**src/rtl/wb_retire_buffer.sv**
```systemverilog
// Write-back retire buffer: selects the write-back value, queues retiring results in a FIFO,
// drains one per granted cycle into the regfile and maintains the nzp condition codes.
module wb_retire_buffer #(
    parameter int unsigned WIDTH    = 16,
    parameter int unsigned NSRC     = 4,
    parameter int unsigned DEPTH    = 4,
    parameter int unsigned REG_BITS = 3,
    localparam int unsigned SELW    = (NSRC > 1) ? $clog2(NSRC) : 1,
    localparam int unsigned CNTW    = $clog2(DEPTH) + 1,
    localparam int unsigned NREG    = 2 ** REG_BITS
) (
    input  logic                  clk,
    input  logic                  rst_n,
    input  logic                  in_valid,
    output logic                  in_ready,
    input  logic [NSRC*WIDTH-1:0] in_src,
    input  logic [SELW-1:0]       in_sel,
    input  logic [REG_BITS-1:0]   in_dr,
    input  logic                  in_ld_reg,
    input  logic                  in_ld_cc,
    input  logic                  flush,
    input  logic                  rf_grant,
    output logic [WIDTH-1:0]      reg_data,
    output logic [REG_BITS-1:0]   dest_reg,
    output logic                  ld_reg_store,
    output logic [2:0]            gencc_out,
    output logic [NREG-1:0]       pending_mask,
    output logic [CNTW-1:0]       count
);

    localparam int unsigned PTRW = $clog2(DEPTH);

    logic [WIDTH-1:0]    data_q  [DEPTH];
    logic [WIDTH-1:0]    data_d  [DEPTH];
    logic [REG_BITS-1:0] dr_q    [DEPTH];
    logic [REG_BITS-1:0] dr_d    [DEPTH];
    logic [DEPTH-1:0]    ldreg_q, ldreg_d;
    logic [DEPTH-1:0]    ldcc_q, ldcc_d;
    logic [PTRW-1:0]     wr_ptr_q, wr_ptr_d;
    logic [PTRW-1:0]     rd_ptr_q, rd_ptr_d;
    logic [CNTW-1:0]     count_q, count_d;
    logic [2:0]          cc_q, cc_d;

    logic             full;
    logic             head_valid;
    logic             accept;
    logic             push;
    logic             pop;
    logic [WIDTH-1:0] sel_data;
    logic [WIDTH-1:0] head_data;

    assign full       = (count_q == CNTW'(DEPTH));
    assign head_valid = (count_q != '0);
    assign in_ready   = !full;
    assign accept     = in_valid && in_ready && !flush;
    // No-op retires are handshaken but never occupy a slot.
    assign push       = accept && (in_ld_reg || in_ld_cc);
    assign pop        = head_valid && rf_grant && !flush;
    assign head_data  = data_q[rd_ptr_q];

    always_comb begin
        sel_data = '0;
        for (int k = 0; k < int'(NSRC); k++) begin
            if (32'(in_sel) == k) begin
                sel_data = in_src[k*WIDTH +: WIDTH];
            end
        end
    end

    always_comb begin
        data_d   = data_q;
        dr_d     = dr_q;
        ldreg_d  = ldreg_q;
        ldcc_d   = ldcc_q;
        wr_ptr_d = wr_ptr_q;
        rd_ptr_d = rd_ptr_q;
        count_d  = count_q;
        cc_d     = cc_q;

        if (flush) begin
            rd_ptr_d = '0;
            wr_ptr_d = '0;
            count_d  = '0;
        end else begin
            if (push) begin
                data_d[wr_ptr_q]  = sel_data;
                dr_d[wr_ptr_q]    = in_dr;
                ldreg_d[wr_ptr_q] = in_ld_reg;
                ldcc_d[wr_ptr_q]  = in_ld_cc;
                wr_ptr_d          = wr_ptr_q + PTRW'(1);
            end
            if (pop) begin
                rd_ptr_d = rd_ptr_q + PTRW'(1);
                if (ldcc_q[rd_ptr_q]) begin
                    if (head_data[WIDTH-1]) begin
                        cc_d = 3'b100;
                    end else if (head_data == '0) begin
                        cc_d = 3'b010;
                    end else begin
                        cc_d = 3'b001;
                    end
                end
            end
            count_d = count_q + CNTW'(push) - CNTW'(pop);
        end
    end

    always_ff @(posedge clk or negedge rst_n) begin
        if (!rst_n) begin
            for (int i = 0; i < int'(DEPTH); i++) begin
                data_q[i] <= '0;
                dr_q[i]   <= '0;
            end
            ldreg_q  <= '0;
            ldcc_q   <= '0;
            wr_ptr_q <= '0;
            rd_ptr_q <= '0;
            count_q  <= '0;
            cc_q     <= 3'b010;
        end else begin
            data_q   <= data_d;
            dr_q     <= dr_d;
            ldreg_q  <= ldreg_d;
            ldcc_q   <= ldcc_d;
            wr_ptr_q <= wr_ptr_d;
            rd_ptr_q <= rd_ptr_d;
            count_q  <= count_d;
            cc_q     <= cc_d;
        end
    end

    // An entry is live when its distance from the head is below the occupancy.
    always_comb begin
        logic [PTRW-1:0] off;
        pending_mask = '0;
        for (int i = 0; i < int'(DEPTH); i++) begin
            off = PTRW'(i) - rd_ptr_q;
            if ((CNTW'(off) < count_q) && ldreg_q[i]) begin
                pending_mask[dr_q[i]] = 1'b1;
            end
        end
    end

    assign reg_data     = head_valid ? head_data : '0;
    assign dest_reg     = head_valid ? dr_q[rd_ptr_q] : '0;
    assign ld_reg_store = pop && ldreg_q[rd_ptr_q];
    assign gencc_out    = cc_q;
    assign count        = count_q;

endmodule

```
**config.mk**
```make
export PLATFORM = ihp-sg13g2
export DESIGN_NAME = wb_retire_buffer
export DESIGN_NICKNAME = d
export VERILOG_FILES = /design/src/rtl/wb_retire_buffer.sv
export SDC_FILE = /design/constraint.sdc
export NUM_CORES = 1
export LEC_CHECK = 0
export BUFFER_PORTS_ARGS = -buffer_cell sg13g2_buf_2
export CORE_MARGIN = 22
export CORE_UTILIZATION = 57
export CTS_BUF_LIST = sg13g2_buf_8
export DETAILED_ROUTE_END_ITERATION = 8
export GPL_ROUTABILITY_DRIVEN = 0
export PLACE_DENSITY = 0.95
export SLEW_MARGIN = 20
export SYNTH_ARGS = -nofsm -noshare
export SYNTH_HDL_FRONTEND = slang
export SYNTH_SLANG_ARGS = --single-unit
```
**constraint.sdc**
```tcl
create_clock -name clk -period 1.7 [get_ports clk]
set_input_delay 0.34 -clock clk [delete_from_list [all_inputs] [get_ports clk]]
set_output_delay 0.34 -clock clk [all_outputs]
set_load 0.1 [all_outputs]
```
Yosys cells after proc, flatten, opt, wreduce, memory -nomap -nowiden. Index checks and enable logic that the tools add are counted.

Register bits: 94. Input port bits: 76. Output and inout port bits: 35.

Add/subtract/negate cells: 8. Magnitude comparators: 18. Equal/unequal tests: 4. Multiplexer cells: 45. Bitwise logic cells: 6. Reductions and logical operators: 26.

Operators by type and width (number): 16-bit two-way mux (8); 64-bit bitwise mux (1); 16-bit binary-select mux with 2-bit select (1); 16-bit demux with 2-bit select (1); 8-bit two-way mux (4); 8-bit OR (3); 3-bit two-way mux (6); 1-bit logical AND (16); 16-bit logical NOT (1); 3-bit by 4-bit less-than comparator with 1-bit output (second input constant) (4); 12-bit bitwise mux (1); 1-bit demux with 3-bit select (4); 3-bit by 1-bit >= comparator with 1-bit output (second input constant) (4); 2-bit by 3-bit less-than comparator with 1-bit output (4); 2-bit two-way mux (5); 4-bit bitwise mux (2); 1-bit two-way mux (7); 3-bit binary-select mux with 2-bit select (1); 3-bit demux with 2-bit select (1); 3-bit >= comparator (second input constant) (2); 2-bit by 3-bit less-than comparator with 1-bit output (second input constant) (2); 2-bit NOT with 3-bit output (2); 2-bit by 1-bit adder with 2-bit output (second input constant) (2); 1-bit binary-select mux with 2-bit select (2); other kinds (18) (23).

Depth between registers and ports, before layout. Gate-level depths: netlist of run 1.

Depth after elaboration: 11. Gate-level depth with buffers: 9. Gate-level depth less buffers: 5.

Least setup slack after synthesis of run 1. Ideal clock, no wire load.

Path kind: register to output. Start point: reg count_q[1] (netlist: count[1]). End point: out pending_mask[6]. Data arrival time: 1904 ps. Required time: 1360 ps. Path slack: -544 ps. Stages on the path, launching flop included: 8. Buffers on the path: 2. Cells stage by stage: dfrbpq_1 > buf_2 > buf_2 > nor2b_1 > o21ai_1 > a21oi_2 > nand4_1 > nand4_1.

Word-level cells in the longest chain between the ends: 9. Elaborated cells between the ends (all ways): 15.

Ends and longest elaborated chain: start, declared (line 41) `logic [CNTW-1:0] count_q, count_d;`; start signal, assigned (line 127) `count_q <= count_d;`; 2-bit by 3-bit less-than comparator with 1-bit output (line 138) `if ((CNTW'(off) < count_q) && ldreg_q[i]) begin`; 1-bit logical AND (line 138); 8-bit two-way mux (line 138); 8-bit OR (no source line); 8-bit two-way mux (line 138); 8-bit OR (no source line); 8-bit two-way mux (line 138); 8-bit OR (no source line); 8-bit two-way mux (*) (line 138); end, declared (line 27) `output logic [NREG-1:0] pending_mask,`.

Every way passes the cells marked *; elsewhere a longest branch is shown, timed or not.

Worst setup path in the final report of run 1.
Start point: reg rd_ptr_q[1]. End point: out pending_mask[6].

Word-level cells in the longest chain between the ends: 10. Elaborated cells between the ends (all ways): 19.

Ends and longest elaborated chain: start, declared (line 40) `logic [PTRW-1:0] rd_ptr_q, rd_ptr_d;`; start signal, assigned (line 126) `rd_ptr_q <= rd_ptr_d;`; 1-bit by 2-bit subtractor with 2-bit output (line 137) `off = PTRW'(i) - rd_ptr_q;`; 2-bit by 3-bit less-than comparator with 1-bit output (line 138); 1-bit logical AND (line 138); 8-bit two-way mux (line 138); 8-bit OR (no source line); 8-bit two-way mux (line 138); 8-bit OR (no source line); 8-bit two-way mux (line 138); 8-bit OR (no source line); 8-bit two-way mux (*) (line 138).

Marks and branches as above.

==> results of run 1 <==
## sequential cells by signal, summed over array words and instances (netlist names)
register,flops
data_q,64
count,3
dr_q,12
ldreg_q,4
rd_ptr_q,2
ldcc_q,4
gencc_out,3
wr_ptr_q,2
## per-stage QoR
step	TNS, ns	hold slack [ns]	cell area, µm²
2_1_floorplan	-2.64	0.299	9710
3_3_place_gp	0	0.282	11300
3_5_place_dp	0	0.310	11300
4_1_cts	-0.137	0.318	11900
5_1_grt	-0.562	0.314	11900
6_report	-0.122	0.320	11900
## cell usage after synthesis, drive strengths merged (7+ instances only)
cell type | instances | share of area
dfrbpq | 94 | 0.48
mux2 | 85 | 0.16
buf | 43 | 0.061
mux4 | 37 | 0.15
nor2b | 26 | 0.025
nand4 | 21 | 0.024
nor2 | 14 | 0.011
inv | 13 | 0.0075
nand2 | 11 | 0.0087
nand3 | 9 | 0.0085
a21oi | 8 | 0.0081
o21ai | 8 | 0.0075
or4 | 7 | 0.011
## cell type report
| type | count | area [µm²] |
|---|---|---|
| Timing Repair Buffer | 175 | 2360 |
| Sequential cell | 94 | 4610 |
| Inverter | 13 | 74.4 |
| Multi-Input combinational cell | 262 | 4410 |
| Fill cell | 620 | 4710 |
| Clock inverter | 15 | 81.6 |
| Clock buffer | 17 | 401 |
## cells in the final DEF (no fill, tap or decap), types with 4 or more instances in the layout
master,instances
buf_8,24
a21oi_1,7
nand2b_1,4
or3_1,4
mux4_1,37
nand2_1,10
buf_1,41
nand4_1,21
o21ai_1,8
nor3_1,4
buf_2,103
or4_1,7
dfrbpq_1,89
mux2_1,83
nor4_1,4
dfrbpq_2,5
nor2_1,13
buf_4,4
nand3_1,9
buf_16,20
nor2b_1,15
nor2b_2,11
and2_1,4
inv_1,26
## power groups by stage
stage               Sequential [mW]  Combinational, mW  Clock, mW
finish                         3.76               1.10       1.32
global route                   3.79               1.15       1.39
CTS                            3.75               1.08       1.32
detailed placement             3.78               1.06          0
global placement               3.75               1.01          0
floorplan                      3.72              0.756          0
## worst max-delay path, delay by kind of cell, from the launching register on
kind	cells	cell delay [ns]
and+or+nand+nor	2	0.35
DFF	1	0.21
AOI/OAI and AO/OA	3	0.29
buffers and inverters	2	0.32
## worst paths after layout
| path | from | end | slack (ns) | cells past startpoint |
|---|---|---|---|---|
| setup / recovery | rd_ptr_q[1] | pending_mask[6] | -0.04 | 7 |
| hold / removal | data_q[39] | data_q[39] | 0.32 | 1 |
| setup reg to reg | rd_ptr_q[0] | gencc_out[1] | 0.12 | 9 |
| hold reg to reg | data_q[39] | data_q[39] | 0.32 | 1 |
| max in group asynchronous | rst_n | ldcc_q[2] | 0.79 | 3 |
| min in group asynchronous | rst_n | data_q[25] | 0.34 | 1 |
## logic make-up (layout without fill, tap and decap cells)
logic type | after synthesis | count (layout)
simple gates | 117 | 117
buf+inv | 56 | 220
mux | 122 | 122
flops | 94 | 94
compound gates | 20 | 20
xor+xnor | 3 | 3
## repair_timing
action / in CTS / in global routing
pin swaps: 14 / 8
setup endpoints to repair: 26 / 15
setup buffers: 4 / 4
resized for setup: 10 / 5
## routing by layer
layer | track usage | share of wire | vias up
Metal4 | 0.00418 | 0.040 | 2
Metal3 | 0.131 | 0.41 | 154
Metal5 | 0 | 0.00043 | -
Metal2 | 0.250 | 0.55 | 1945
Metal1 | - | - | 1954
==> metrics, run 1 <==
CTS Sinks 94; H-tree depth 4; Compound-Gate Fraction of Synth Area 0.0211; die span in x 174 µm; simple-gate share of the synthesized area 0.119; Inst Count DP 536; first-pass GRT wire length 31,300 µm; syn_area_per_cell 23.3 µm²; Slew Limit Fails 0; cts hold-fix bufs 0; Starting Density 0.577; die height 174 µm; worst setup path class reg2out; Metal4 WL post-DR 845 µm; skew final 0.00471 ns; max-cap violations 0; combinational share of power 0.178; Int Pwr 4.92 mW; Port-buffer cells 110; worst-margin pin slew 0.572 ns; final hold vios 0; CTS tree built; Power, Total 6.18 mW; run status finished with violations; crit-path max cell delay 0.25 ns; remaining routing DRC violations 0; Unique masters post-synth 36; pins over their fanout limit 1; P_leak 420 nW; Critical Path RT 1.36 ns; synthesized netlist cell count 412; Yosys warning count 1; Fmax 0.575 GHz; DRT Pass-1 Iters 4; Clock Power Share 0.213; Clk pin slew, worst setup/hold paths 0.03 ns; Reg power frac 0.609; Max-Slew Margin vs Limit 0.772; Routed wire per std cell 36.7 µm; Final Routed Wirelength 21,100 µm; post-synthesis mux area share 0.307; Min Clock Period, post-route 1.74 ns; vias 4,055; All-Layer GR Usage 0.0926; TAP cells 0; setup violators final 6; main combinational cell family by area after synthesis multiplexers; Final Worst Setup Slack -0.0386 ns; Metal3 wire length 8640 µm; Num CTS Buffers 17; failing checks max-fanout violations, negative setup slack; antenna violations before repair 0; Root Driver buf_8; Core ar. 16,700 µm²; worst skew pair latency 0.23 ns; final core utilization 0.717; Syn Nets 488; Final Non-Filler Cells 576; final net count 639; crit share post-route 1.02; Initial DRC Count 292; largest net degree at the start of global routing 17; Metal2 wire length 11,600 µm; Critical Path AT 1.40 ns; register area share after synthesis 0.479; Worst setup EP type output port; worst vdd ir 4.73 mV; Crit Path Max Fanout 8; HP Class reg2reg; sw power 1.26 mW; final antenna-violating net count 0; Worst Setup Start Kind register; RSZ-0062 raised after global routing yes; Primary FF master, synth dfrbpq_1; #FFs+latches synth 94; Diodes inserted 0; detailed placement HPWL 16,700 µm; gr ovfl total 0; IO Pins 111; XOR/XNOR Fraction of Synth Area 0.00453; Layout area overhead 24.2%; Post-Synthesis Cell Area 9620 µm²; vias in the first global route 4,092; Cell Chain, Critical Path o21ai_1, a221oi_1, o21ai_1, buf_2, or4_1, nand4_1, buf_16; Vias/cell 7.04; Max Root-Sink Buffers 2; DIE AREA 30,200 µm²; slowest library cell on the worst path nand4_1; Rows 34; layout cell share with drive strength beyond 1 0.307; sw frac 0.204; Power Density 517 nW/µm²; Place WS 0.0368 ns; crit-path most repeated cell o21ai_1
(Power assumes the default switching activity.)
==> run 2, diff against run 1 <==
Settings changed: CORE_ASPECT_RATIO set to 2, CORE_MARGIN 22 to 20.
==> run 2 against run 1 <==
Effect of this change: the run still ends with max-fanout violations, negative setup slack unresolved; non-clock buffer count shrank 4; register-to-register slack lost 0.13 ns; worst hold slack lost 0.0021 ns; critical path depth is the same; sequential power is essentially flat; die area shrank 2.5%; flip-flop and latch count is the same; design area grew 1.4%; combinational power is essentially flat; global-route usage grew 0.65 points; critical endpoint is now pending_mask[7]; largest cell class unchanged; largest power group unchanged; highest routed layer unchanged.
==> metrics, run 2 (synthesis results as in run 1) <==
fillers 582 (-6.1%); Worst setup EP type output port; hold path cells 1 (unchanged); Final Worst Setup Slack -0.109 ns (-0.0701 ns); CP bufs+invs 2 (unchanged); antenna violations before repair 0 (unchanged); CTS Sinks 94 (unchanged); final net count 635 (-0.63%); sw power 1.29 mW (+2.9%); DRT Pass-1 Iters 4 (unchanged); worst skew pair latency 0.23 ns (about the same); Metal3 wire length 8270 µm (-4.3%); die span in x 132 µm (-24%); Largest register FFs 64 (unchanged); Metal4 WL post-DR 1500 µm (+77%); DIE AREA 29,500 µm² (-2.5%); commonest non-fill, non-tap cell in the layout buf_2; Max Root-Sink Buffers 2 (unchanged); combinational share of power 0.180 (+0.002); run status finished with violations; final core utilization 0.744 (+0.0268); die height 224 µm (+29%); failing checks max-fanout violations, negative setup slack; Crit Path Max Fanout 8 (unchanged); final antenna-violating net count 0 (unchanged); Int Pwr 4.94 mW (+0.40%); worst setup path class reg2out; setup violators final 10 (+4); worst-margin pin slew 0.302 ns (-0.269 ns); H-tree depth 4 (unchanged); Starting Density 0.590 (+0.0131); vias 4,234 (+4.4%); Vias/cell 7.40 (+5.1%); P_leak 392 nW (-6.7%); TAP cells 0 (unchanged); final hold vios 0 (unchanged); HP Class reg2reg; detailed placement HPWL 17,000 µm (+2.0%); largest registers data_q (64), dr_q (12); most frequent cells in the layout 96 x buf_2, 89 x dfrbpq_1, 83 x mux2_1, 37 x mux4_1, 34 x buf_1; CP top delay family simple AND/OR/NAND/NOR gates; Reg power frac 0.607 (-0.002); Critical Path AT 1.47 ns (+0.07 ns); Diodes inserted 0 (unchanged); Root Driver buf_8; skew final 0.00401 ns (-0.000702 ns); Final Routed Wirelength 22,100 µm (+4.5%); crit share post-route 1.06 (+0.0412); Worst Setup Start Kind register; worst reg2reg path depth 9 (unchanged); Crit. path cell count 7 (unchanged); Max-Slew Margin vs Limit 0.879 (+0.107); pins over their fanout limit 1 (unchanged); max-cap violations 0 (unchanged); Power Density 514 nW/µm² (-0.53%); Fmax 0.553 GHz (-3.9%); crit-path most repeated cell o21ai_1; Initial DRC Count 399 (+37%); first-pass GRT wire length 31,800 µm (+1.8%); All-Layer GR Usage 0.0992 (+0.00655); Core ar. 16,300 µm² (-2.2%); layout cell share with drive strength beyond 1 0.320 (+0.0126); sw frac 0.208 (+0.00402); final hold slack 0.318 ns (-0.00213 ns); Cell Chain, Critical Path o21ai_1, a221oi_1, o21ai_1, buf_2, or3_1, nand4_1, buf_16; IO Pins 111 (unchanged); Port-buffer cells 110 (unchanged); Routed wire per std cell 38.6 µm (+5.3%); Min Clock Period, post-route 1.81 ns (+0.0701 ns); CTS tree built; vias in the first global route 4,135 (+1.1%); Rows 47 (+38%); Clock Power Share 0.213 (about the same); Critical Path RT 1.36 ns (about the same); worst vdd ir 2.71 mV (-43%); RSZ-0062 raised after global routing yes; Clk pin slew, worst setup/hold paths 0.03 ns (about the same); Num CTS Buffers 17 (unchanged); slowest library cell on the worst path nand4_1; largest net degree at the start of global routing 17 (unchanged); gr ovfl total 0 (unchanged); Layout area overhead 26.0%; Metal2 wire length 12,300 µm (+5.8%); Most flops, register data_q; Slew Limit Fails 0 (unchanged); remaining routing DRC violations 0 (unchanged); crit-path max cell delay 0.25 ns (about the same)
## run 2: final timing paths
kind	endpoint	start	slack (ns)
worst max-delay path	pending_mask[7]	rd_ptr_q[0]	-0.11
worst min-delay path	data_q[49]	data_q[49]	0.32
worst max register to register	gencc_out[0]	rd_ptr_q[0]	-0.01
worst min register to register	data_q[49]	data_q[49]	0.32
max in group asynchronous	data_q[37]	rst_n	0.79
min in group asynchronous	data_q[11]	rst_n	0.46
## run 2: per-stage QoR
stage / cells / cell area [µm²] / setup WS [ns] / setup TNS [ns] / total power, mW
after floorplan: 412 / 9710 / -0.333 / -2.64 / 4.48
after CTS: 567 / 12000 / -0.100 / -0.383 / 6.19
after global routing: 572 / 12100 / -0.189 / -1.27 / 6.40
final: 572 / 12100 / -0.109 / -0.568 / 6.23
after global placement: 532 / 11400 / 0.119 / 0 / 4.77
after detailed placement: 532 / 11400 / -0.0227 / -0.0227 / 4.86
## run 2: routing by layer
| metal | global-route usage | part of all wire |
|---|---|---|
| Metal5 | 0 | 0.000045 |
| Metal3 | 0.126 | 0.37 |
| Metal4 | 0.00611 | 0.068 |
| Metal2 | 0.284 | 0.56 |
## run 2: power by group through the flow
stage | Combinational, mW | Sequential [mW] | Clock (mW)
final | 1.12 | 3.78 | 1.33
after global routing | 1.17 | 3.82 | 1.41
after CTS | 1.09 | 3.77 | 1.33
after detailed placement | 1.06 | 3.80 | 0
after global placement | 1.01 | 3.76 | 0
after floorplan | 0.756 | 3.72 | 0
## run 2: area by class of cell
class / instances / area [µm²] / area share
clock buffer: 17 / 401 / 0.0331
sequential: 94 / 4610 / 0.381
inverter: 13 / 74.4 / 0.00614
timing repair buffer: 171 / 2520 / 0.208
multi-input combinational: 262 / 4430 / 0.365
clock inverter: 15 / 81.6 / 0.00674
## run 2: repair_timing
item,in CTS,in global routing
setup buffers,3,5
hold buffers,0,0
pin swaps,15,10
gates resized for setup,18,9
setup endpoints to repair,25,18
==> run 3, diff against run 2 <==
Settings changed: CTS_BUF_LIST sg13g2_buf_8 to sg13g2_buf_2 sg13g2_buf_4 sg13g2_buf_8.
==> run 3 against run 2 <==
Effect of this change: routed wire length decreased by 0.12%; critical path type unchanged; clock-buffer cell count up 13; critical path depth grew 1; first-iteration DRC count decreased by 8.0%; clock skew increased by 0.0022 ns; global-route usage is 0.37 points higher; flip-flop and latch count unchanged; worst hold slack about the same; the flow still finishes with violations (max-fanout violations, negative setup slack); worst setup slack better by 0.011 ns; combinational power about the same; critical endpoint is now pending_mask[6].
==> metrics, run 3 (synthesis results as in run 1) <==
Layout area overhead 26.5%; Clk pin slew, worst setup/hold paths 0.03 ns (about the same); run status finished with violations; Rows 47 (unchanged); fillers 582 (unchanged); detailed placement HPWL 17,000 µm (unchanged); commonest non-fill, non-tap cell in the layout buf_2; Multi-input gate area 4410 µm² (-0.29%); Min Clock Period, post-route 1.80 ns (-0.0113 ns); CTS tree built; final hold slack 0.319 ns (+0.000450 ns); layout cell share with drive strength beyond 1 0.340 (+0.0198); largest registers data_q (64), dr_q (12); TAP cells 0 (unchanged); Vias/cell 7.33 (-0.94%); HP Class reg2reg; Routed wire per std cell 38.6 µm (about the same); Final Worst Setup Slack -0.0974 ns (+0.0113 ns); Inst Count DP 532 (unchanged); CTS Sinks 94 (unchanged); DIE AREA 29,500 µm² (unchanged); Port-buffer cells 110 (unchanged); worst setup path class reg2out; Power, Total 6.34 mW (+1.8%); IO Pins 111 (unchanged); Max-Slew Margin vs Limit 0.862 (-0.0178); Worst setup EP type output port; final antenna-violating net count 0 (unchanged); Int Pwr 5.06 mW (+2.4%); sw frac 0.203 (-0.00483); DRT Pass-1 Iters 5 (+1); RR Endpoint gencc_out[0]; Initial DRC Count 367 (-8.0%); Fmax 0.556 GHz (+0.63%); Critical Path AT 1.46 ns (about the same); Power Density 522 nW/µm² (+1.4%); Final Non-Filler Cells 571 (-0.17%); Reg power frac 0.596 (-0.011); setup violators final 8 (-2); largest net degree at the start of global routing 17 (unchanged); vias 4,187 (-1.1%); Critical Path RT 1.36 ns (about the same); hold path cells 1 (unchanged); Crit Reg-Reg Startpoint rd_ptr_q[0]; Most flops, register data_q; Core ar. 16,300 µm² (unchanged); final hold vios 0 (unchanged); combinational share of power 0.175 (-0.005); Starting Density 0.590 (unchanged); gr ovfl total 0 (unchanged); All-Layer GR Usage 0.103 (+0.00371); crit share post-route 1.06 (-0.00664); die height 224 µm (unchanged); H-tree depth 4 (unchanged); worst reg2reg path depth 8 (-1); worst-margin pin slew 0.347 ns (+0.0446 ns); first-pass GRT wire length 33,000 µm (+3.8%); remaining routing DRC violations 0 (unchanged); worst skew pair latency 0.23 ns (about the same); Slew Limit Fails 0 (unchanged); Crit Path Max Fanout 8 (unchanged); skew final 0.00620 ns (+0.00219 ns); die span in x 132 µm (unchanged); sw power 1.29 mW (-0.55%); worst vdd ir 5.62 mV (+110%); Clock Power Share 0.228 (+0.015); cts hold-fix bufs 0 (unchanged); Root Driver buf_8; flip-flop and latch area 4610 µm² (unchanged); failing checks max-fanout violations, negative setup slack; P_leak 392 nW (about the same); RSZ-0062 raised after global routing yes; Largest register FFs 64 (unchanged); final net count 634 (-0.16%); vias in the first global route 4,206 (+1.7%); flop2flop setup slack 0.13 ns (+0.14 ns); Final Routed Wirelength 22,100 µm (-0.12%); Num CTS Buffers 17 (unchanged); antenna violations before repair 0 (unchanged); Worst Setup Start Kind register; max-cap violations 0 (unchanged); most frequent cells in the layout 107 x buf_2, 89 x dfrbpq_1, 83 x mux2_1, 37 x mux4_1, 35 x buf_1; hold_sp data_q[49]; pins over their fanout limit 1 (unchanged); Max Root-Sink Buffers 2 (unchanged); setup TNS -0.441 ns (+0.127 ns); Diodes inserted 0 (unchanged); Hold Path Sink data_q[49]
[run 3: power groups by stage]
stage               Sequential [mW]  Clock [mW]  Combinational, mW
global route                   3.81        1.53               1.17
global placement               3.76           0               1.01
finish                         3.78        1.45               1.11
detailed placement             3.80           0               1.06
CTS                            3.77        1.45               1.09
floorplan                      3.72           0              0.756
[run 3: critical path: stages, from the launching register on]
cell	delay (ns)
dfrbpq_2	0.21
o21ai_1	0.11
a221oi_1	0.09
o21ai_1	0.12
buf_2	0.15
buf_2	0.09
or4_1	0.07
nand4_1	0.21
buf_16	0.16
[run 3: what timing repair did]
action	CTS	global route
setup endpoints to repair	25	17
setup buffers	4	3
resized for setup	18	12
pin swaps	15	14
[run 3: layout make-up]
type,instances,share of cell area
Sequential cell,94,0.379
Multi-Input combinational cell,262,0.363
Timing Repair Buffer,170,0.208
Clock buffer,30,0.0427
Inverter,13,0.00611
Clock inverter,2,0.000895
[run 3: how the worst max path moves through the flow]
stage | start | to | slack (ns) | cells past startpoint
6_report | rd_ptr_q[0] | pending_mask[6] | -0.1 | 8
5_1_grt | rd_ptr_q[0] | pending_mask[6] | -0.18 | 8
4_1_cts | rd_ptr_q[0] | pending_mask[7] | -0.10 | 7
3_5_place_dp | rd_ptr_q[0] | pending_mask[7] | -0.02 | 7
3_3_place_gp | count[1] | reg_data[9] | 0.12 | 6
2_1_floorplan | count[1] | pending_mask[5] | -0.33 | 7
[run 3: layer usage]
layer   vias up  track usage  wire [µm]
Metal5        -            0          0
Metal4        0      0.00689       1410
Metal3      219        0.133       8390
Metal2     2023        0.291      12300
Metal1     1945            -          -
[run 3: stage by stage]
step / instance area, µm² / util / worst slack [ns]
2_1_floorplan: 9710 / - / -0.333
3_3_place_gp: 11400 / 0.702 / 0.119
3_5_place_dp: 11400 / 0.702 / -0.0227
4_1_cts: 12100 / 0.741 / -0.100
5_1_grt: 12200 / 0.747 / -0.180
6_report: 12200 / 0.747 / -0.0974
